$ cat src/rtl/node_iter_ctl.sv
// Iterating initiator node: applies the attached child node CNT times to IN.
// Optional child response timeout is enabled by defining NODE_ITER_TIMEOUT_EN.
module node_iter_ctl #(
  parameter int WIDTH   = 16,
  parameter int TIMEOUT = 255
) (
  input  logic             CLK,
  input  logic             RST,
  input  logic             ST,
  input  logic [WIDTH-1:0] IN,
  input  logic [WIDTH-1:0] CNT,
  output logic             RD,
  output logic [WIDTH-1:0] RES,
  output logic             ERR,
  output logic             C_ST,
  output logic [WIDTH-1:0] C_IN,
  input  logic             C_RD,
  input  logic [WIDTH-1:0] C_RES,
  output logic [2:0]       DBG_STATE
);

  // Handshake: a request is a rising edge of ST; the node drops RD while busy
  // and raises it again once RES is valid. The child side uses the same rule,
  // with C_ST held high until the child acknowledges by dropping C_RD.

  typedef enum logic [2:0] {
    S_IDLE    = 3'd0,
    S_ISSUE   = 3'd1,
    S_WAIT_LO = 3'd2,
    S_WAIT_HI = 3'd3,
    S_DONE    = 3'd4
  } state_t;

  if (TIMEOUT < 1) begin : g_bad_timeout
    $error("node_iter_ctl: TIMEOUT must be at least 1");
  end

  state_t           state, state_n;
  logic             st_old;
  logic [WIDTH-1:0] acc, acc_n;
  logic [WIDTH-1:0] rem, rem_n;
  logic             rd, rd_n;
  logic [WIDTH-1:0] res, res_n;
  logic             err, err_n;
  logic             c_st, c_st_n;
  logic [WIDTH-1:0] c_in, c_in_n;
  logic             st_edge;
  logic             tmo_hit;

  assign st_edge   = ST & ~st_old;
  assign RD        = rd;
  assign RES       = res;
  assign ERR       = err;
  assign C_ST      = c_st;
  assign C_IN      = c_in;
  assign DBG_STATE = state;

`ifdef NODE_ITER_TIMEOUT_EN
  localparam int TW = $clog2(TIMEOUT + 1);
  logic [TW-1:0] tmo_cnt;

  // Counts cycles spent waiting on the child within one iteration.
  assign tmo_hit = (tmo_cnt == TW'(TIMEOUT - 1));

  always_ff @(posedge CLK) begin
    if (!RST) begin
      tmo_cnt <= '0;
    end else if (state == S_ISSUE) begin
      tmo_cnt <= '0;
    end else if ((state == S_WAIT_LO || state == S_WAIT_HI) && !tmo_hit) begin
      tmo_cnt <= tmo_cnt + TW'(1);
    end
  end
`else
  assign tmo_hit = 1'b0;
`endif

  always_comb begin
    state_n = state;
    acc_n   = acc;
    rem_n   = rem;
    rd_n    = rd;
    res_n   = res;
    err_n   = err;
    c_st_n  = c_st;
    c_in_n  = c_in;
    case (state)
      S_IDLE: begin
        if (st_edge) begin
          acc_n   = IN;
          rem_n   = CNT;
          rd_n    = 1'b0;
          err_n   = 1'b0;
          state_n = (CNT == '0) ? S_DONE : S_ISSUE;
        end
      end
      S_ISSUE: begin
        c_in_n  = acc;
        c_st_n  = 1'b1;
        state_n = S_WAIT_LO;
      end
      S_WAIT_LO: begin
        if (!C_RD) begin
          c_st_n  = 1'b0;
          state_n = S_WAIT_HI;
        end else if (tmo_hit) begin
          c_st_n  = 1'b0;
          err_n   = 1'b1;
          state_n = S_DONE;
        end
      end
      S_WAIT_HI: begin
        if (C_RD) begin
          acc_n   = C_RES;
          rem_n   = rem - WIDTH'(1);
          state_n = (rem == WIDTH'(1)) ? S_DONE : S_ISSUE;
        end else if (tmo_hit) begin
          c_st_n  = 1'b0;
          err_n   = 1'b1;
          state_n = S_DONE;
        end
      end
      S_DONE: begin
        res_n   = acc;
        rd_n    = 1'b1;
        state_n = S_IDLE;
      end
      default: state_n = S_IDLE;
    endcase
  end

  always_ff @(posedge CLK) begin
    if (!RST) begin
      state  <= S_IDLE;
      st_old <= 1'b0;
      acc    <= '0;
      rem    <= '0;
      rd     <= 1'b1;
      res    <= '0;
      err    <= 1'b0;
      c_st   <= 1'b0;
      c_in   <= '0;
    end else begin
      state  <= state_n;
      st_old <= ST;
      acc    <= acc_n;
      rem    <= rem_n;
      rd     <= rd_n;
      res    <= res_n;
      err    <= err_n;
      c_st   <= c_st_n;
      c_in   <= c_in_n;
    end
  end

endmodule

$ cat config.mk
export PLATFORM = asap7
export DESIGN_NAME = node_iter_ctl
export DESIGN_NICKNAME = d
export VERILOG_FILES = /design/src/rtl/node_iter_ctl.sv
export SDC_FILE = /design/constraint.sdc
export NUM_CORES = 1
export LEC_CHECK = 0
export ABC_AREA = 1
export BUFFER_PORTS_ARGS = -buffer_cell BUFx2_ASAP7_75t_R
export CAP_MARGIN = 30
export CORE_MARGIN = 2
export CORE_UTILIZATION = 51
export CORNER = TC
export DETAILED_ROUTE_END_ITERATION = 12
export PLACE_DENSITY = 0.76
export SYNTH_ARGS = -nofsm -noshare
export SYNTH_HDL_FRONTEND = slang
export SYNTH_SLANG_ARGS = --single-unit
$ cat constraint.sdc
# times in ps, capacitances in fF
create_clock -name CLK -period 630 [get_ports CLK]
set_input_delay 63 -clock CLK [delete_from_list [all_inputs] [get_ports CLK]]
set_output_delay 63 -clock CLK [all_outputs]
set_load 1 [all_outputs]
==> impl_metrics.env, run 1 <==
export IMPL_status="finished clean"
export IMPL_intPower_uw=393
export IMPL_grt_max_degree=47
export IMPL_required_ps=678
export IMPL_ys_warnings_count=1
export IMPL_num_vias=3912
export IMPL_top_level_ports=90
export IMPL_timing_rr_end="rem[0]"
export IMPL_dieArea_sq_um=204
export IMPL_r2r_cells=8
export IMPL_num_rows=37
export IMPL_clock_latency_ps=64
export IMPL_hold_class="in2reg"
export IMPL_drtIter0Drc=67
export IMPL_grt_pass1_vias=3814
export IMPL_cts_made_buffers=9
export IMPL_postCtsSetupRepairBufs=0
export IMPL_worstSetupEndpoint="rem[0]"
export IMPL_antenna_cells=0
export IMPL_p_per_area_nw_per_um2=10800
export IMPL_path_clk_slew_ps=37
export IMPL_syn_area_per_cell_sq_um=0.124
export IMPL_crit_path_max_fanout=33
export IMPL_grt_overflow=0
export IMPL_syn_area_sq_um=53.9
export IMPL_utilization=0.614
export IMPL_startpoint="DBG_STATE[2]"
export IMPL_maxCapViolCount=0
export IMPL_synth_async_reset_ratio=0
export IMPL_grt_pass1_wl_mm=1.83
export IMPL_switching_power_uw=282
export IMPL_start_util=0.529
export IMPL_gp_congestion=0.589
export IMPL_firstDrtPassIters=2
export IMPL_fin_nets=563
export IMPL_final_cell_mix="98 x BUFx2, 70 x DFFHQNx1, 50 x AO21x1, 50 x AOI21x1, 49 x INVx1"
export IMPL_clock_sinks=70
export IMPL_design_core_area_sq_um=102
export IMPL_yosysSeqAreaShare=0.379
export IMPL_clockBufferDepth=2
export IMPL_report_final_hold_viol_count=0
export IMPL_fin_crit_sh=0.686
export IMPL_rr_startpoint="DBG_STATE[2]"
export IMPL_swShare=0.418
export IMPL_netlist_instances=436
export IMPL_setup_viol=0
export IMPL_rsz0062_at_grt="false"
export IMPL_syn_nets=488
export IMPL_finalSetupTns_ps=0
export IMPL_drive_gt1_frac=0.316
export IMPL_mostFrequentLayoutCell="BUFx2"
export IMPL_totalWireLength_mm=1.13
export IMPL_antenna_left=0
export IMPL_finClkSkew_ps=6.67
export IMPL_dpl_hpwl_microns=870
export IMPL_viasPerCell=6.63
export IMPL_die_h_microns=14.3
export IMPL_holdBufCountCts=0
export IMPL_irDropWorstVdd_uv=4100
export IMPL_worstMarginPinSlew_ps=242
export IMPL_p_comb_frac=0.467
export IMPL_period_needed_ps=432
export IMPL_io_buffer_count=88
export IMPL_cts_htree_levels=3
export IMPL_slew_headroom=0.243
export IMPL_total_power_uw=675
export IMPL_wl_per_cell_microns=1.92
export IMPL_cp_data_arrival_time_ps=480
export IMPL_rrSetupSlack_ps=198
export IMPL_synth_top_flop_cell="DFFHQNx1"
export IMPL_drcViolationCount=0
export IMPL_area_delta_synth_final_pct=16.1
export IMPL_fmax_mhz=2310
export IMPL_yosys_register_bits=70
export IMPL_finalMaxSlewViolations=0
export IMPL_power_share_clock=0.158
export IMPL_leakage_nw=52.4
export IMPL_clock_tree_root_cell="BUFx2"
export IMPL_cts_tree="done"
export IMPL_power_frac_seq=0.376
export IMPL_start_kind="register"
export IMPL_grt_use_total=0.0675
export IMPL_critPathCaptureType="register"
export IMPL_synth_distinct_cells=29
export IMPL_die_x_microns=14.3
export IMPL_ctsResizeCount=0
export IMPL_path_class="reg2reg"
[cells in the mapped netlist (all sizes together), types with 3 or more instances]
master | count | area [sq um]
OAI21 | 16 | 1.87
NOR3 | 3 | 0.481
NOR2 | 34 | 3.09
OR3 | 4 | 0.350
BUF | 27 | 2.26
AOI21 | 50 | 5.83
INV | 53 | 2.38
NAND2 | 47 | 4.23
AND2 | 8 | 0.700
AND4 | 4 | 0.408
OA21 | 22 | 2.25
NAND3 | 6 | 0.962
AND3 | 20 | 1.75
DFFHQN | 70 | 20.4
OA211 | 16 | 1.87
AO21 | 50 | 4.37
[how the worst min path moves through the flow]
stage                     startpoint        to  slack, ps  cells after the start
after floorplan             C_IN[10]  C_IN[10]         51                      1
after global placement       C_IN[0]   C_IN[0]         53                      1
after detailed placement    C_IN[14]  C_IN[14]         53                      1
after CTS                         ST    st_old         13                      2
after global routing              ST    st_old         10                      2
final                             ST    st_old         14                      2
[critical path: stages, from the launching register on]
cell and delay [ps]:
DFFHQNx1 78, INVx3 21, NOR2x2 47, NAND2x2 95, INVx2 69, NAND2x1 37
OAI21x1 16, AO21x1 27, AOI21x1 13
[cell families after synthesis]
logic type             Yosys count  share of synthesized area
AO/OA/AOI/OAI                  156                      0.306
AND/OR/NAND/NOR                128                      0.226
buffers and inverters           80                     0.0860
flip-flops                      70                      0.379
XOR/XNOR                         1                    0.00297
other                            1                   0.000811
[state kept, by name, indices dropped and copies added, names as in the netlist]
signal	flops
C_IN	16
C_ST	1
DBG_STATE	3
RD	1
RES	16
acc	16
rem	16
st_old	1
[per-layer routing]
metal  track usage  routed length [microns]  vias up
M2           0.147                      449     2053
M1               -                        -     1596
M4          0.0259                       96       64
M6               0                        0        0
M3           0.127                      517      199
M5          0.0312                       70        0
M7               0                        0        -
[final cells by class]
class / count / area [sq um]
Tie cell: 1 / 0.0437
Inverter: 53 / 2.39
Multi-Input combinational cell: 285 / 28.8
Clock buffer: 14 / 1.92
Sequential cell: 70 / 20.4
Timing Repair Buffer: 91 / 6.68
Clock inverter: 2 / 0.175
Tap cell: 74 / 2.16
Fill cell: 597 / 39.4
[power by group through the flow]
stage	Sequential [mW]	Clock, mW	Combinational, mW
floorplan	0.255	0	0.286
global placement	0.260	0	0.313
detailed placement	0.261	0	0.316
CTS	0.254	0.108	0.317
global route	0.257	0.112	0.334
finish	0.253	0.106	0.315
[metrics by stage]
stage          hold WS, ps  std cells  instance area, sq um  setup WS, ps
6_report              14.2        590                  62.6           198
5_1_grt               10.3        590                  62.6           178
4_1_cts               12.9        590                  62.6           202
3_5_place_dp          53.3        574                  60.5           210
3_3_place_gp          52.6        574                  60.5           218
2_1_floorplan         51.4        436                  53.9           355
Power figures use the tool's default switching activity.
==> inputs of run 2 (changes only) <==
==> constraint.sdc (replaced) <==
# times in ps, capacitances in fF
create_clock -name CLK -period 445 [get_ports CLK]
set_input_delay 44.5 -clock CLK [delete_from_list [all_inputs] [get_ports CLK]]
set_output_delay 44.5 -clock CLK [all_outputs]
set_load 1 [all_outputs]
==> impl_metrics.env, run 2 (synthesis gave the netlist of run 1 again) <==
export IMPL_grt_overflow=0
export IMPL_drive_gt1_frac=0.324
export IMPL_worstSetupEndpoint="rem[14]"
export IMPL_cts_htree_levels=3
export IMPL_path_class="reg2reg"
export IMPL_irDropWorstVdd_uv=5000
export IMPL_leakage_nw=52.9
export IMPL_gp_congestion=0.575
export IMPL_crit_path_max_fanout=27
export IMPL_dpl_hpwl_microns=892
export IMPL_antenna_cells=0
export IMPL_drcViolationCount=0
export IMPL_clockBufferDepth=2
export IMPL_grt_pass1_vias=3684
export IMPL_setup_viol=0
export IMPL_slew_headroom=0.407
export IMPL_cp_slowest_stage_delay_ps=80
export IMPL_timing_rr_end="rem[14]"
export IMPL_fmax_mhz=2820
export IMPL_fin_nets=569
export IMPL_mostFrequentLayoutCell="BUFx2"
export IMPL_clock_sinks=70
export IMPL_finClkSkew_ps=5.62
export IMPL_rrSetupSlack_ps=90
export IMPL_totalWireLength_mm=1.13
export IMPL_crit_chain="INVx3, NOR2x2, BUFx3, NAND3x1, NAND3x1, BUFx6f, NAND2x1, AOI21x1"
export IMPL_area_delta_synth_final_pct=16.8
export IMPL_path_clk_slew_ps=37
export IMPL_grt_max_degree=37
export IMPL_critical_path_top_delay_family="simple AND/OR/NAND/NOR gates"
export IMPL_fin_crit_sh=0.798
export IMPL_firstDrtPassIters=4
export IMPL_path_depth=8
export IMPL_grt_pass1_wl_mm=1.82
export IMPL_maxCapViolCount=0
export IMPL_holdBufCountCts=1
export IMPL_design_core_area_sq_um=102
export IMPL_hold_class="in2reg"
export IMPL_dp_cells=579
export IMPL_cts_tree="done"
export IMPL_cp_data_arrival_time_ps=404
export IMPL_p_per_area_nw_per_um2=15100
export IMPL_path_buf_inv=3
export IMPL_top_level_ports=90
export IMPL_final_cells=596
export IMPL_start_kind="register"
export IMPL_num_vias=3924
export IMPL_num_rows=37
export IMPL_startpoint="DBG_STATE[2]"
export IMPL_cpMostUsedCell="NAND3x1"
export IMPL_rr_startpoint="DBG_STATE[2]"
export IMPL_finalMaxSlewViolations=0
export IMPL_wl_per_cell_microns=1.90
export IMPL_drtIter0Drc=114
export IMPL_postCtsSetupRepairBufs=0
export IMPL_dieArea_sq_um=204
export IMPL_worstMarginPinSlew_ps=190
export IMPL_hold_slack_ps=8.50
export IMPL_clock_tree_root_cell="BUFx2"
export IMPL_die_h_microns=14.3
export IMPL_report_final_hold_viol_count=0
export IMPL_ctsResizeCount=0
export IMPL_required_ps=494
export IMPL_critPathCaptureType="register"
export IMPL_io_buffer_count=88
export IMPL_final_cell_mix="99 x BUFx2, 70 x DFFHQNx1, 50 x AO21x1, 50 x AOI21x1, 49 x INVx1"
export IMPL_cts_made_buffers=9
export IMPL_start_util=0.529
export IMPL_rsz0062_at_grt="false"
export IMPL_finalSetupTns_ps=0
export IMPL_clock_latency_ps=64
export IMPL_status="finished clean"
export IMPL_slowest_stage="DFFHQNx1"
export IMPL_grt_use_total=0.0674
export IMPL_period_needed_ps=355
export IMPL_die_x_microns=14.3
export IMPL_antenna_left=0
export IMPL_r2r_cells=8
export IMPL_viasPerCell=6.58
-- run 2: cell count changes in the layout (fill, tap and decap cells not counted), sizes merged --
| cell | change |
|---|---|
| BUF | +5 |
| INV | +1 |
-- run 2: power by group --
group / switching (mW) / internal [mW]
clock: 0.0687 / 0.0666
combinational: 0.275 / 0.183
sequential: 0.0592 / 0.299
-- run 2: worst register-to-register path, stage by stage (launching register included) --
cell and delay [ps]:
DFFHQNx1 80, INVx3 19, NOR2x2 17, BUFx3 45
NAND3x1 27, NAND3x1 67, BUFx6f 51, NAND2x1 22
AOI21x1 13
-- run 2: how the worst min path moves through the flow --
stage / end / slack (ps) / from / cells past startpoint
floorplan: C_IN[10] / 51 / C_IN[10] / 1
global placement: C_IN[1] / 53 / C_IN[1] / 1
detailed placement: C_IN[3] / 53 / C_IN[3] / 1
CTS: rem[3] / 7 / CNT[3] / 3
global route: st_old / 8 / ST / 3
finish: rem[3] / 9 / CNT[3] / 3
-- run 2: through the flow --
step	area (sq um)	util	total power, mW	worst slack, ps
5_1_grt	63.0	0.617	0.989	72.9
2_1_floorplan	53.9	-	0.767	170
6_report	63.0	0.617	0.951	90.0
4_1_cts	63.0	0.617	0.956	91.8
3_3_place_gp	61.1	0.599	0.822	107
3_5_place_dp	61.1	0.599	0.828	97.2
-- run 2: metal layers --
layer	wire, microns	global-route usage	vias to the layer above
M3	510	0.123	200
M6	0	0	0
M4	115	0.0263	65
M7	0	0	-
M1	-	-	1608
M5	63	0.0308	0
M2	445	0.150	2051
-- run 2: final cells by class --
| class | instances | area (sq um) |
|---|---|---|
| timing repair buffer | 97 | 7.30 |
| sequential | 70 | 20.4 |
| clock buffer | 13 | 1.57 |
| tie | 1 | 0.0437 |
| inverter | 53 | 2.39 |
| tap | 74 | 2.16 |
| multi-input combinational | 285 | 28.8 |
| fill | 571 | 39.0 |
| clock inverter | 3 | 0.248 |
